===== src/rtl/vga_timing_gen.sv =====
// vga_timing_gen: pixel-clock enable, horizontal/vertical counters and a
// registered output stage. rgb, hsync and vsync are registered together on
// p_tick, so they trail x,y by exactly one pixel and stay aligned.
// Optional feature: define VGA_FRAME_CNT_EN to add a 16-bit frame counter
// output (frame_cnt).
module vga_timing_gen #(
   parameter int unsigned CLK_DIV   = 4,
   parameter int unsigned H_DISPLAY = 640,
   parameter int unsigned H_FRONT   = 16,
   parameter int unsigned H_SYNC    = 96,
   parameter int unsigned H_BACK    = 48,
   parameter int unsigned V_DISPLAY = 480,
   parameter int unsigned V_FRONT   = 10,
   parameter int unsigned V_SYNC    = 2,
   parameter int unsigned V_BACK    = 33,
   parameter int unsigned HS_POL    = 0,
   parameter int unsigned VS_POL    = 0,
   parameter int unsigned COORD_W   = 10,
   parameter int unsigned RGB_W     = 12
) (
   input  logic               clk_100MHz,
   input  logic               reset,
   input  logic [RGB_W-1:0]   rgb_in,
   output logic               p_tick,
   output logic [COORD_W-1:0] x,
   output logic [COORD_W-1:0] y,
   output logic               video_on,
   output logic               hsync,
   output logic               vsync,
   output logic [RGB_W-1:0]   rgb,
   output logic               line_start,
   output logic               frame_start
`ifdef VGA_FRAME_CNT_EN
   ,
   output logic [15:0]        frame_cnt
`endif
);

   localparam int unsigned H_TOTAL  = H_DISPLAY + H_FRONT + H_SYNC + H_BACK;
   localparam int unsigned V_TOTAL  = V_DISPLAY + V_FRONT + V_SYNC + V_BACK;
   localparam int unsigned HS_START = H_DISPLAY + H_FRONT;
   localparam int unsigned HS_END   = H_DISPLAY + H_FRONT + H_SYNC;
   localparam int unsigned VS_START = V_DISPLAY + V_FRONT;
   localparam int unsigned VS_END   = V_DISPLAY + V_FRONT + V_SYNC;
   localparam int unsigned DIV_W    = $clog2(CLK_DIV);

   localparam logic [DIV_W-1:0]   L_DIV_MAX = DIV_W'(CLK_DIV - 1);
   localparam logic [COORD_W-1:0] L_H_MAX   = COORD_W'(H_TOTAL - 1);
   localparam logic [COORD_W-1:0] L_V_MAX   = COORD_W'(V_TOTAL - 1);
   localparam logic               L_HS_ON   = (HS_POL != 0);
   localparam logic               L_VS_ON   = (VS_POL != 0);

   logic [DIV_W-1:0]   r_div;
   logic [COORD_W-1:0] r_h_cnt;
   logic [COORD_W-1:0] r_v_cnt;
   logic               r_hsync;
   logic               r_vsync;
   logic [RGB_W-1:0]   r_rgb;

   logic               w_tick;
   logic               w_h_last;
   logic               w_v_last;
   logic [31:0]        w_h32;
   logic [31:0]        w_v32;
   logic               w_video_on;
   logic               w_hs_act;
   logic               w_vs_act;

   // Compares are done at 32 bits so sync ends equal to the total do not
   // overflow COORD_W.
   assign w_h32      = 32'(r_h_cnt);
   assign w_v32      = 32'(r_v_cnt);
   assign w_tick     = (r_div == L_DIV_MAX);
   assign w_h_last   = (r_h_cnt == L_H_MAX);
   assign w_v_last   = (r_v_cnt == L_V_MAX);
   assign w_video_on = (w_h32 < H_DISPLAY) && (w_v32 < V_DISPLAY);
   assign w_hs_act   = (w_h32 >= HS_START) && (w_h32 < HS_END);
   assign w_vs_act   = (w_v32 >= VS_START) && (w_v32 < VS_END);

   // Pixel-rate divider: wraps at CLK_DIV-1, which is also the tick cycle.
   always_ff @(posedge clk_100MHz) begin
      if (reset)       r_div <= '0;
      else if (w_tick) r_div <= '0;
      else             r_div <= r_div + DIV_W'(1);
   end

   // Horizontal and vertical position counters, advanced once per pixel.
   always_ff @(posedge clk_100MHz) begin
      if (reset) begin
         r_h_cnt <= '0;
         r_v_cnt <= '0;
      end else if (w_tick) begin
         if (w_h_last) begin
            r_h_cnt <= '0;
            if (w_v_last) r_v_cnt <= '0;
            else          r_v_cnt <= r_v_cnt + COORD_W'(1);
         end else begin
            r_h_cnt <= r_h_cnt + COORD_W'(1);
         end
      end
   end

   // Output stage: capture sync and colour for the pixel being presented.
   always_ff @(posedge clk_100MHz) begin
      if (reset) begin
         r_hsync <= ~L_HS_ON;
         r_vsync <= ~L_VS_ON;
         r_rgb   <= '0;
      end else if (w_tick) begin
         r_hsync <= w_hs_act ? L_HS_ON : ~L_HS_ON;
         r_vsync <= w_vs_act ? L_VS_ON : ~L_VS_ON;
         r_rgb   <= w_video_on ? rgb_in : '0;
      end
   end

`ifdef VGA_FRAME_CNT_EN
   logic [15:0] r_frame_cnt;

   // Free-running frame counter, wraps naturally at 16 bits.
   always_ff @(posedge clk_100MHz) begin
      if (reset)            r_frame_cnt <= '0;
      else if (frame_start) r_frame_cnt <= r_frame_cnt + 16'd1;
   end

   assign frame_cnt = r_frame_cnt;
`endif

   assign p_tick      = w_tick;
   assign x           = r_h_cnt;
   assign y           = r_v_cnt;
   assign video_on    = w_video_on;
   assign hsync       = r_hsync;
   assign vsync       = r_vsync;
   assign rgb         = r_rgb;
   assign line_start  = w_tick && w_h_last;
   assign frame_start = w_tick && w_h_last && w_v_last;

endmodule

===== config.mk =====
export PLATFORM = asap7
export DESIGN_NAME = vga_timing_gen
export DESIGN_NICKNAME = d
export VERILOG_FILES = /design/src/rtl/vga_timing_gen.sv
export SDC_FILE = /design/constraint.sdc
export NUM_CORES = 1
export LEC_CHECK = 0
export ABC_AREA = 1
export BUFFER_PORTS_ARGS = -buffer_cell BUFx2_ASAP7_75t_R
export CAP_MARGIN = 20
export CELL_PAD_IN_SITES_DETAIL_PLACEMENT = 1
export CELL_PAD_IN_SITES_GLOBAL_PLACEMENT = 1
export CORE_ASPECT_RATIO = 0.9
export CORE_MARGIN = 1
export CORE_UTILIZATION = 42
export CORNER = TC
export DETAILED_ROUTE_END_ITERATION = 10
export PLACE_DENSITY = 0.9
export SLEW_MARGIN = 20
export SYNTH_ARGS = -nofsm -noshare
export SYNTH_HDL_FRONTEND = slang
export SYNTH_SLANG_ARGS = --single-unit
export TNS_END_PERCENT = 10

===== constraint.sdc =====
# times in ps, capacitances in fF
create_clock -name clk_100MHz -period 282 [get_ports clk_100MHz]
set_input_delay 14.1 -clock clk_100MHz [delete_from_list [all_inputs] [get_ports clk_100MHz]]
set_output_delay 14.1 -clock clk_100MHz [all_outputs]
set_load 2 [all_outputs]

==> Yosys cells after proc, flatten, opt, wreduce, memory -nomap -nowiden <==
Cells that the tools add are included.
Widths: inputs -> output; s select.
{ "classes": {"mul": 0, "n_bitwise": 0, "eq_ne": 3, "div": 0, "reduce_logical": 7, "addsub": 3, "shift": 0, "muxes": 5, "magnitude_cmp": 6} }
{ "ops": {"columns": ["op", "count"], "rows": [
  ["$add 10x1->10 const B", 2],
  ["$eq 10x10->1 const B", 2],
  ["$lt 10x10->1 const B", 2],
  ["$lt 10x9->1 const B", 2],
  ["$mux 10", 2],
  ["$mux 12", 1],
  ["$ge 10x10->1 const B", 1],
  ["$ge 10x9->1 const B", 1],
  ["$logic_and 1x1->1", 5],
  ["$add 2x1->2 const B", 1],
  ["$eq 2x2->1 const B", 1],
  ["$mux 1", 2],
  ["$reduce_and 2->1", 1],
  ["$reduce_or 2->1", 1]
]} }
{ "word_totals": {"reg_bits": 36, "rom_bits": 0, "input_bits": 14, "elab_cells": 30, "ram_bits": 0, "latch_bits": 0, "mem_count": 0} }

==> Logic depth before layout (Yosys ltp) <==
Gate-level depths: netlist of the first run.
{ "logic_depth": {"ltp_word": 3, "depth_mapped": 9, "depth_no_buf": 8} }

==> Worst setup path after synthesis of the first run <==
Ideal clock, no wire load.
{ "synth_timing": {"path_type": "reg-to-reg", "startpoint": "register r_h_cnt[4] (netlist: x[4])", "endpoint": "register r_v_cnt[6] (netlist: y[6])", "setup_ps": 20.4, "required_ps": 261.6, "arrival_time_ps": 208.3, "path_stages_with_launch": 9, "synth_period_minus_slack_ps": 228.6, "setup_slack_ps": 53.4, "cell_sequence": "DFFHQNx1 > INVx3 > NAND2x2 > NOR2x1 > NAND2x2 > NOR2x2 > NAND2x2 > NOR2x1 > NOR2x2"} }
{ "synth_via": {"elab_chain_len": 2} }
{ "synth_lines": {"columns": ["item", "line", "text"], "rows": [
  ["from (decl)", "54", "logic [COORD_W-1:0] r_h_cnt;"],
  ["from (signal assigned)", "98", "r_h_cnt <= r_h_cnt + COORD_W'(1);"],
  ["$eq 10x10->1", "74", "assign w_h_last = (r_h_cnt == L_H_MAX);"],
  ["$reduce_and 2->1 (no line)", null, null],
  ["to (signal assigned)", "96", "else r_v_cnt <= r_v_cnt + COORD_W'(1);"],
  ["to (decl)", "55", "logic [COORD_W-1:0] r_v_cnt;"]
]} }
No other way between the ends.
A chain may end at the register's enable or synchronous reset.

==> Worst setup path in the final report of the first run <==
{ "layout_timing": {"startpoint": "register r_v_cnt[7] (netlist: y[7])", "endpoint": "output port frame_start"} }
{ "layout_via": {"elab_chain_len": 2} }
{ "layout_lines": {"columns": ["item", "line", "text"], "rows": [
  ["$eq 10x10->1", "75", "assign w_v_last = (r_v_cnt == L_V_MAX);"],
  ["$logic_and 1x1->1", "136", "assign frame_start = w_tick && w_h_last && w_v_last;"],
  ["to (decl)", "32", "output logic frame_start"]
]} }
No other way between the ends.

==> results.json, run 1 <==
{
  "outcome": "complete, no violations",
  "cts_buffer_depth": 2,
  "cts_max_level": 2,
  "port_buffers": 51,
  "nets": 337,
  "ys_seq_area_share_pct": 35.6,
  "worst_hold_path.endpoint": "rgb[9]$_SDFFE_PP0P_",
  "dieArea_um2": 108,
  "core-area_um2": 68.9,
  "wl_m2_um": 276,
  "antenna_left": 0,
  "cp_slowest_stage_delay_ps": 70,
  "vias_per_cell": 6.13,
  "synth.distinct_cells": 29,
  "grt_use_total_pct": 7.37,
  "area_growth_pct": 31.0,
  "report.final.slew_viol_count": 0,
  "ys_top_cells_by_area": "DFFHQNx1 (36%), AND3x1 (6.5%), NOR2x1 (5.9%)",
  "cp_slowest_cell": "DFFHQNx1",
  "dp_slack_ps": 29.6,
  "hp-start": "rgb_in[9]",
  "period_needed_ps": 274,
  "clk_pin_slew_worst_paths_ps": 41,
  "wl_per_cell_um": 1.78,
  "wl_um": 681,
  "hold_path.class": "in -> reg",
  "gr-total-overflow": 0,
  "grt_max_degree": 16,
  "holdPathStages": 4,
  "synth_top_area_share_pct": 35.6,
  "worst_slew_pin_slew_ps": 88.8,
  "ir_worst_vdd_v": 0.00349,
  "cp-end-kind": "output pin",
  "start_util_pct": 42.8,
  "drc": 0,
  "synth_nets": 251,
  "critPathLaunchType": "flip-flop",
  "grt_pass1_vias": 2205,
  "required_ps": 268,
  "hold_viol": 0,
  "crit_fanout": 3,
  "wl_m3_um": 348,
  "fp-row-count": 29,
  "drive_above_1_share_pct": 45.1,
  "crit_chain": "BUFx3, NAND2x1, OR3x1, NOR2x1, INVx2, NOR2x1, BUFx3",
  "r2r_cells": 8,
  "rsz0062_at_grt": "yes",
  "syn_inst": 237,
  "drtPass1Iterations": 2,
  "cts_made_buffers": 5,
  "relSlewSlack_pct": 72.3,
  "crit_type": "reg -> out",
  "yosysWarnings": 1,
  "skew_ps": 5.62,
  "max_cap_viol_count": 0,
  "dieHeight_um": 9.95,
  "first_iter_violations": 44,
  "die_w_um": 10.8,
  "ys_ff_latch": 36,
  "timing.fmax_mhz": 3650,
  "tritoncts": "built",
  "vias": 2340,
  "finalWorstSetupSlack_ps": 8.26,
  "wl_m4_um": 41,
  "cts_sinks": 36,
  "reg2reg_setup_slack_ps": 33,
  "finalPower_mw": 0.331,
  "period_share_pct": 97.1,
  "yosysTopAreaCell": "DFFHQNx1",
  "hpwl_um": 476,
  "grt_pass1_wl_mm": 1.04,
  "netlist_area_um2": 29.5,
  "clock_tree.root_cell": "BUFx2",
  "clkLatencyLatePin_ps": 56,
  "place.gp.congestion": 0.484,
  "powerDensity_nw_per_um2": 8560,
  "arrival_ps": 260,
  "syn_avg_cell_area_um2": 0.125,
  "reg2reg_to": "y[5]$_SDFFE_PP0P_",
  "power.leakage_nw": 39.5,
  "antenna_cells": 0,
  "setup_violations": 0,
  "regToRegStartpoint": "x[8]$_SDFFE_PP0P_",
  "num_io_pins": 52
}
cells in the final DEF (no fill, tap or decap), types with 7 or more instances in the layout:
| cell | netlist | routed |
|---|---|---|
| AND3x1 | 22 | 21 |
| AO21x1 | 7 | 7 |
| AO32x1 | 12 | 12 |
| AOI21x1 | 12 | 12 |
| BUFx2 | 6 | 68 |
| BUFx3 | 1 | 26 |
| DFFHQNx1 | 36 | 35 |
| INVx1 | 38 | 37 |
| INVx2 | 9 | 10 |
| NAND2x1 | 13 | 13 |
| NAND3x1 | 8 | 8 |
| NOR2x1 | 20 | 19 |
| NOR2x2 | 9 | 10 |
| OAI21x1 | 7 | 7 |
cell usage after synthesis:
cell type,n
OAI21x1,7
AND3x1,22
OA21x2,2
NOR3x1,2
OR2x2,3
NOR2x2,9
INVx1,38
AND2x4,2
AO32x1,12
AND2x2,5
OA211x2,2
AO21x1,7
INVx2,9
NOR2x1,20
AND4x1,1
NAND3x2,1
BUFx6f,3
XOR2x1,1
AOI21x1,12
INVx3,1
OA22x2,1
BUFx3,1
NAND2x1,13
XOR2x2,3
DFFHQNx1,36
OR3x1,4
BUFx2,6
NAND3x1,8
NAND2x2,6
worst max-delay path: cells and delay by family (launching register included):
kind	cells	cell delay, ps
DFF	1	70
buffers and inverters	3	62
and+or+nand+nor	4	71
metrics by stage:
| step | utilization (%) | cells | area [um2] | hold WS, ps | TNS [ps] |
|---|---|---|---|---|---|
| 2_1_floorplan | - | 237 | 29.5 | 38.6 | 0 |
| 3_3_place_gp | 49.8 | 340 | 34.3 | 50.9 | 0 |
| 3_5_place_dp | 49.8 | 340 | 34.3 | 50.9 | 0 |
| 4_1_cts | 54.2 | 368 | 37.4 | 1.32 | -1.97 |
| 5_1_grt | 56.1 | 382 | 38.7 | 4.75 | -3.11 |
| 6_report | 56.1 | 382 | 38.7 | 7.81 | 0 |
how the worst max path moves through the flow:
stage	slack (ps)	start	cells past startpoint	to
2_1_floorplan	53	x[4]$_SDFFE_PP0P_	8	y[6]$_SDFFE_PP0P_
3_3_place_gp	33	y[6]$_SDFFE_PP0P_	6	video_on
4_1_cts	-2	x[8]$_SDFFE_PP0P_	6	frame_start
5_1_grt	-1	y[7]$_SDFFE_PP0P_	7	frame_start
3_5_place_dp	30	y[6]$_SDFFE_PP0P_	6	video_on
6_report	8	y[7]$_SDFFE_PP0P_	7	frame_start
registers in the layout, indices dropped and copies added, names as in the netlist:
| signal | flops |
|---|---|
| hsync | 1 |
| r_div | 2 |
| rgb | 12 |
| vsync | 1 |
| x | 10 |
| y | 10 |
power breakdown:
group          leakage, nW  switching (mW)  total [mW]  internal (mW)
sequential            7.95         0.00203       0.156          0.154
clock                 1.90          0.0604       0.151         0.0905
combinational         29.7          0.0132      0.0244         0.0112
total                 39.5          0.0756       0.331          0.255
cell families after synthesis:
logic type | after synthesis | share of synthesized area, %
compound gates | 43 | 16.3
xor+xnor | 4 | 2.22
buf+inv | 58 | 10.9
flops | 36 | 35.6
simple gates | 96 | 35.0
cell type report:
cell class                      count  area, um2
Tap cell                           58       1.69
Multi-Input combinational cell    143       16.0
Sequential cell                    36       10.5
Inverter                           48       2.27
Clock buffer                        7       1.24
Fill cell                         518       30.2
Clock inverter                      1      0.102
Timing Repair Buffer               89       6.87
timing repair:
item	CTS	global route
setup endpoints to repair	2	3
hold buffers	13	1
setup buffers	7	13
gates resized for setup	4	4
pin swaps	0	7
endpoints found under the hold margin	15	1
metal layers:
layer  share of wire, %  track usage, %  vias to the layer above
M4                  6.0            2.27                       21
M3                   51            15.3                      120
M5                  2.1            1.72                        0
M2                   41            16.2                     1269
M1                    -               -                      930
M6                    0               0                        0
M7                    0               0                        -
No activity file was read; power rests on OpenSTA's default activity.
==> run 2: changes to the inputs <==
Settings changed: CORE_UTILIZATION 42 to 38, PLACE_DENSITY 0.9 to unset, PLACE_DENSITY_LB_ADDON set to 0.1.
Clock period 282 ps to 230 ps, I/O delays scaled along.
==> results.json, run 2 (synthesis results as in run 1) <==
{
  "reg2reg_setup_slack_ps": -10,
  "grt_pass1_wl_mm": 1.02,
  "cts_made_buffers": 5,
  "final_cells": 394,
  "start_util_pct": 39.5,
  "dp_slack_ps": 0.827,
  "crit_chain": "BUFx3, NAND2x1, OR3x1, NOR2x1, INVx2, NOR2x1, BUFx3",
  "wl_m4_um": 37,
  "hpwl_um": 477,
  "wl_per_cell_um": 1.60,
  "cts_sinks": 36,
  "max_cap_viol_count": 0,
  "timing.fmax_mhz": 3980,
  "reg2reg_to": "y[5]$_SDFFE_PP0P_",
  "antenna_left": 0,
  "clkLatencyLatePin_ps": 52,
  "dieHeight_um": 10.4,
  "rsz0062_at_grt": "yes",
  "post-place-cells": 364,
  "cts_buffer_depth": 2,
  "die_w_um": 11.3,
  "worst_slew_pin_slew_ps": 64.8,
  "fp-row-count": 30,
  "required_ps": 219,
  "crit_fanout": 2,
  "final_common_cell": "BUFx2",
  "crit_type": "reg -> out",
  "tritoncts": "built",
  "antenna_cells": 0,
  "grt_use_total_pct": 6.94,
  "finalWorstSetupSlack_ps": -21.3,
  "dieArea_um2": 117,
  "hold_viol": 0,
  "wl_m2_um": 261,
  "finalPower_mw": 0.322,
  "grt_pass1_vias": 2289,
  "setup_violations": 8,
  "power.leakage_nw": 40.6,
  "largest_register_ffs": 12,
  "critPathLaunchType": "flip-flop",
  "regToRegStartpoint": "x[0]$_SDFFE_PP0P_",
  "wl_m3_um": 302,
  "cts_max_level": 2,
  "relSlewSlack_pct": 79.8,
  "powerDensity_nw_per_um2": 8200,
  "clk_pin_slew_worst_paths_ps": 34,
  "crit_start": "y[6]$_SDFFE_PP0P_",
  "hold_path.class": "in -> reg",
  "gr-total-overflow": 0,
  "cp_slowest_cell": "DFFHQNx1",
  "arrival_ps": 240,
  "skew_ps": 4.62,
  "area_growth_pct": 32.9,
  "first_iter_violations": 40,
  "core-area_um2": 74.8,
  "vias_per_cell": 5.78,
  "r2r_cells": 8,
  "port_buffers": 51,
  "vias": 2278,
  "grt_max_degree": 14,
  "report.final.slew_viol_count": 0,
  "place.gp.congestion": 0.550,
  "final_cell_mix": "BUFx2 (69), INVx1 (36), DFFHQNx1 (36), BUFx3 (35), AND3x1 (21)",
  "drtPass1Iterations": 4,
  "drc": 0,
  "period_share_pct": 109,
  "clock_tree.root_cell": "BUFx2",
  "nets": 347,
  "cp_slowest_stage_delay_ps": 63,
  "drive_above_1_share_pct": 47.0,
  "num_io_pins": 52,
  "wl_um": 629,
  "period_needed_ps": 251,
  "final_core_util_pct": 52.5,
  "crit_path_end": "frame_start",
  "violations": "negative setup slack",
  "outcome": "finished, violations left",
  "ir_worst_vdd_v": 0.00233,
  "tns_ps": -75.0,
  "cp-end-kind": "output pin"
}
==> run 2: critical path: cells and delay by family, from the launching register on <==
family / cells / cell delay, ps
DFF: 1 / 63
and+or+nand+nor: 4 / 69
buffers and inverters: 3 / 54
==> run 2: cell type report <==
type                            instances  area [um2]
Fill cell                             552        35.6
Multi-Input combinational cell        143        16.2
Sequential cell                        36        10.5
Timing Repair Buffer                   99        7.87
Inverter                               48        2.29
Tap cell                               60        1.75
Clock buffer                            8       0.627
==> run 2: worst min-delay path by stage <==
stage	from	endpoint	slack (ps)	depth (start not counted)
final	reset	y[9]$_SDFFE_PP0P_	4	3
after detailed placement	reset	y[2]$_SDFFE_PP0P_	50	2
after global placement	reset	y[2]$_SDFFE_PP0P_	51	2
after floorplan	reset	rgb[10]$_SDFFE_PP0P_	36	2
after global routing	reset	y[2]$_SDFFE_PP0P_	3	3
after CTS	reset	y[2]$_SDFFE_PP0P_	3	3
==> run 2: metal layers <==
layer  part of all wire [%]  global-route usage, %
M3                       48                   13.2
M4                      5.9                   2.49
M6                        0                      0
M5                      4.5                   2.62
M2                       41                   15.7
M7                        0                      0
==> run 2: timing repair <==
item                                    in CTS  in global routing
pin swaps                                    3                  3
resized for setup                           10                  1
hold buffers                                13                  0
endpoints found under the setup margin       8                 17
hold endpoints to repair                    15                  0
gates cloned                                 0                  0
setup buffers                                9                  0
==> run 2: stage by stage <==
step                      hold slack, ps  instance area (um2)
after floorplan                     36.0                 29.5
after global placement              51.1                 36.4
after detailed placement            49.9                 36.4
after CTS                           2.83                 39.1
after global routing                2.54                 39.2
final                               4.30                 39.2
==> run 2: power by group <==
group	leakage, nW	total, mW	internal, mW	switching (mW)
combinational	32.1	0.0316	0.0153	0.0163
clock	0.614	0.0989	0.0385	0.0605
sequential	7.89	0.191	0.189	0.00216
total	40.6	0.322	0.243	0.0789
==> run 3: changes to the inputs <==
--- a/config.mk
+++ b/config.mk
@@ -13,8 +13,8 @@
 export CORE_ASPECT_RATIO = 0.9
 export CORE_MARGIN = 1
-export CORE_UTILIZATION = 38
+export CORE_UTILIZATION = 42
 export CORNER = TC
 export DETAILED_ROUTE_END_ITERATION = 10
-export PLACE_DENSITY_LB_ADDON = 0.1
+export PLACE_DENSITY_LB_ADDON = 0.15
 export SLEW_MARGIN = 20
 export SYNTH_ARGS = -nofsm -noshare
==> constraint.sdc (replaced) <==
# times in ps, capacitances in fF
create_clock -name clk_100MHz -period 274 [get_ports clk_100MHz]
set_input_delay 13.7 -clock clk_100MHz [delete_from_list [all_inputs] [get_ports clk_100MHz]]
set_output_delay 13.7 -clock clk_100MHz [all_outputs]
set_load 1 [all_outputs]
==> results.json, run 3 (synthesis results as in run 1) <==
{
  "crit_fanout": 13,
  "outcome": "complete, no violations",
  "swShare_pct": 23.0,
  "antenna_left": 0,
  "wl_m4_um": 34,
  "grt_max_degree": 21,
  "p_seq_share_pct": 51.1,
  "required_ps": 260,
  "crit_path_end": "video_on",
  "reg2reg_setup_slack_ps": 28,
  "power.leakage_nw": 39.6,
  "vias": 2289,
  "period_share_pct": 97.1,
  "p_sw_mw": 0.0722,
  "wl_um": 619,
  "arrival_ps": 252,
  "regToRegStartpoint": "x[0]$_SDFFE_PP0P_",
  "antenna_cells": 0,
  "post-place-cells": 342,
  "grt_pass1_wl_um": 995,
  "wl_m2_um": 260,
  "crit_type": "reg -> out",
  "fp-row-count": 29,
  "wl_per_cell_um": 1.61,
  "clk_pin_slew_worst_paths_ps": 40,
  "grt_pass1_vias": 2180,
  "timing.fmax_mhz": 3760,
  "max_cap_viol_count": 0,
  "dieHeight_um": 9.95,
  "port_buffers": 51,
  "cp-end-kind": "output pin",
  "relSlewSlack_pct": 79.5,
  "first_iter_violations": 25,
  "skew_ps": 6.06,
  "drc": 0,
  "dieArea_um2": 108,
  "powerDensity_nw_per_um2": 8110,
  "final_common_cell": "BUFx2",
  "ir_worst_vdd_v": 0.00288,
  "nets": 339,
  "grt_use_total_pct": 7.17,
  "drive_above_1_share_pct": 46.0,
  "critPathLaunchType": "flip-flop",
  "clkPwrFrac_pct": 41.3,
  "cts_made_buffers": 5,
  "final_cells": 384,
  "setup_violations": 0,
  "crit_start": "y[5]$_SDFFE_PP0P_",
  "clock_tree.root_cell": "BUFx2",
  "gr-total-overflow": 0,
  "hpwl_um": 446,
  "internal-power_mw": 0.242,
  "die_w_um": 10.8,
  "r2r_cells": 8,
  "tritoncts": "built",
  "worst_slew_pin_slew_ps": 65.5,
  "num_io_pins": 52,
  "final_cell_mix": "BUFx2 (68), INVx1 (37), DFFHQNx1 (35), BUFx3 (28), AND3x1 (21)",
  "reg2reg_to": "y[5]$_SDFFE_PP0P_",
  "period_needed_ps": 266,
  "rsz0062_at_grt": "yes",
  "num-fill-cells": 541,
  "wl_m3_um": 294,
  "core-area_um2": 68.9,
  "vias_per_cell": 5.96,
  "finalPower_mw": 0.314,
  "pwr-share-comb_pct": 7.6,
  "largest_register_ffs": 12,
  "drtPass1Iterations": 2,
  "place.gp.congestion": 0.532,
  "clkLatencyLatePin_ps": 55,
  "hold_path.class": "in -> reg",
  "hold_viol": 0,
  "report.final.slew_viol_count": 0,
  "start_util_pct": 42.8,
  "cts_max_level": 2,
  "area_growth_pct": 31.1,
  "cts_sinks": 36,
  "cts_buffer_depth": 2
}
-- run 3: repair_timing --
action                     4_1_cts  5_1_grt
pin swaps                        2        4
hold buffers                    13        0
setup buffers                    9       12
resized for setup                5        4
hold endpoints to repair        15        0
setup endpoints to repair        2        3
-- run 3: power by group through the flow --
stage	Sequential, mW	Clock [mW]	Combinational, mW
global placement	0.168	0	0.0208
finish	0.160	0.129	0.0239
CTS	0.160	0.131	0.0241
global route	0.161	0.135	0.0254
detailed placement	0.168	0	0.0209
floorplan	0.167	0	0.0136
-- run 3: cell type report --
cell class | count | area, um2 | area share (%)
Clock buffer | 7 | 1.01 | 2.60
Inverter | 48 | 2.27 | 5.88
Timing Repair Buffer | 91 | 7.04 | 18.2
Clock inverter | 1 | 0.0729 | 0.188
Sequential cell | 36 | 10.5 | 27.2
Multi-Input combinational cell | 143 | 16.1 | 41.6
Tap cell | 58 | 1.69 | 4.37
-- run 3: per-stage QoR --
| step | worst slack (ps) | TNS (ps) | utilization [%] | hold slack, ps | cell area, um2 |
|---|---|---|---|---|---|
| 2_1_floorplan | 45.4 | 0 | - | 38.2 | 29.5 |
| 3_3_place_gp | 33.5 | 0 | 50.1 | 53.1 | 34.5 |
| 3_5_place_dp | 32.3 | 0 | 50.1 | 53.5 | 34.5 |
| 4_1_cts | 0.713 | 0 | 54.4 | 8.56 | 37.5 |
| 5_1_grt | -2.51 | -4.28 | 56.2 | 5.37 | 38.7 |
| 6_report | 7.98 | 0 | 56.2 | 8.10 | 38.7 |
-- run 3: layer usage --
metal	vias to the layer above	global-route usage (%)	share of wire, %
M6	0	0	0
M2	1223	15.4	42
M5	0	2.93	4.7
M7	-	0	0
M4	35	2.27	5.5
M1	935	-	-
M3	96	14.2	47
-- run 3: critical path, stage by stage, from the launching register on --
cell	delay, ps
DFFHQNx1	74
NOR2x1	26
NAND2x2	18
AND3x4	38
NAND2x1	11
INVx1	9
BUFx2	18
-- run 3: how the worst min path moves through the flow --
stage / endpoint / cells past startpoint / start / slack [ps]
3_5_place_dp: vsync$_SDFFE_PP1P_ / 1 / vsync$_SDFFE_PP1P_ / 54
6_report: y[3]$_SDFFE_PP0P_ / 4 / reset / 8
4_1_cts: rgb[10]$_SDFFE_PP0P_ / 4 / rgb_in[10] / 9
2_1_floorplan: rgb[10]$_SDFFE_PP0P_ / 2 / reset / 38
5_1_grt: rgb[10]$_SDFFE_PP0P_ / 4 / rgb_in[10] / 5
3_3_place_gp: vsync$_SDFFE_PP1P_ / 1 / vsync$_SDFFE_PP1P_ / 53
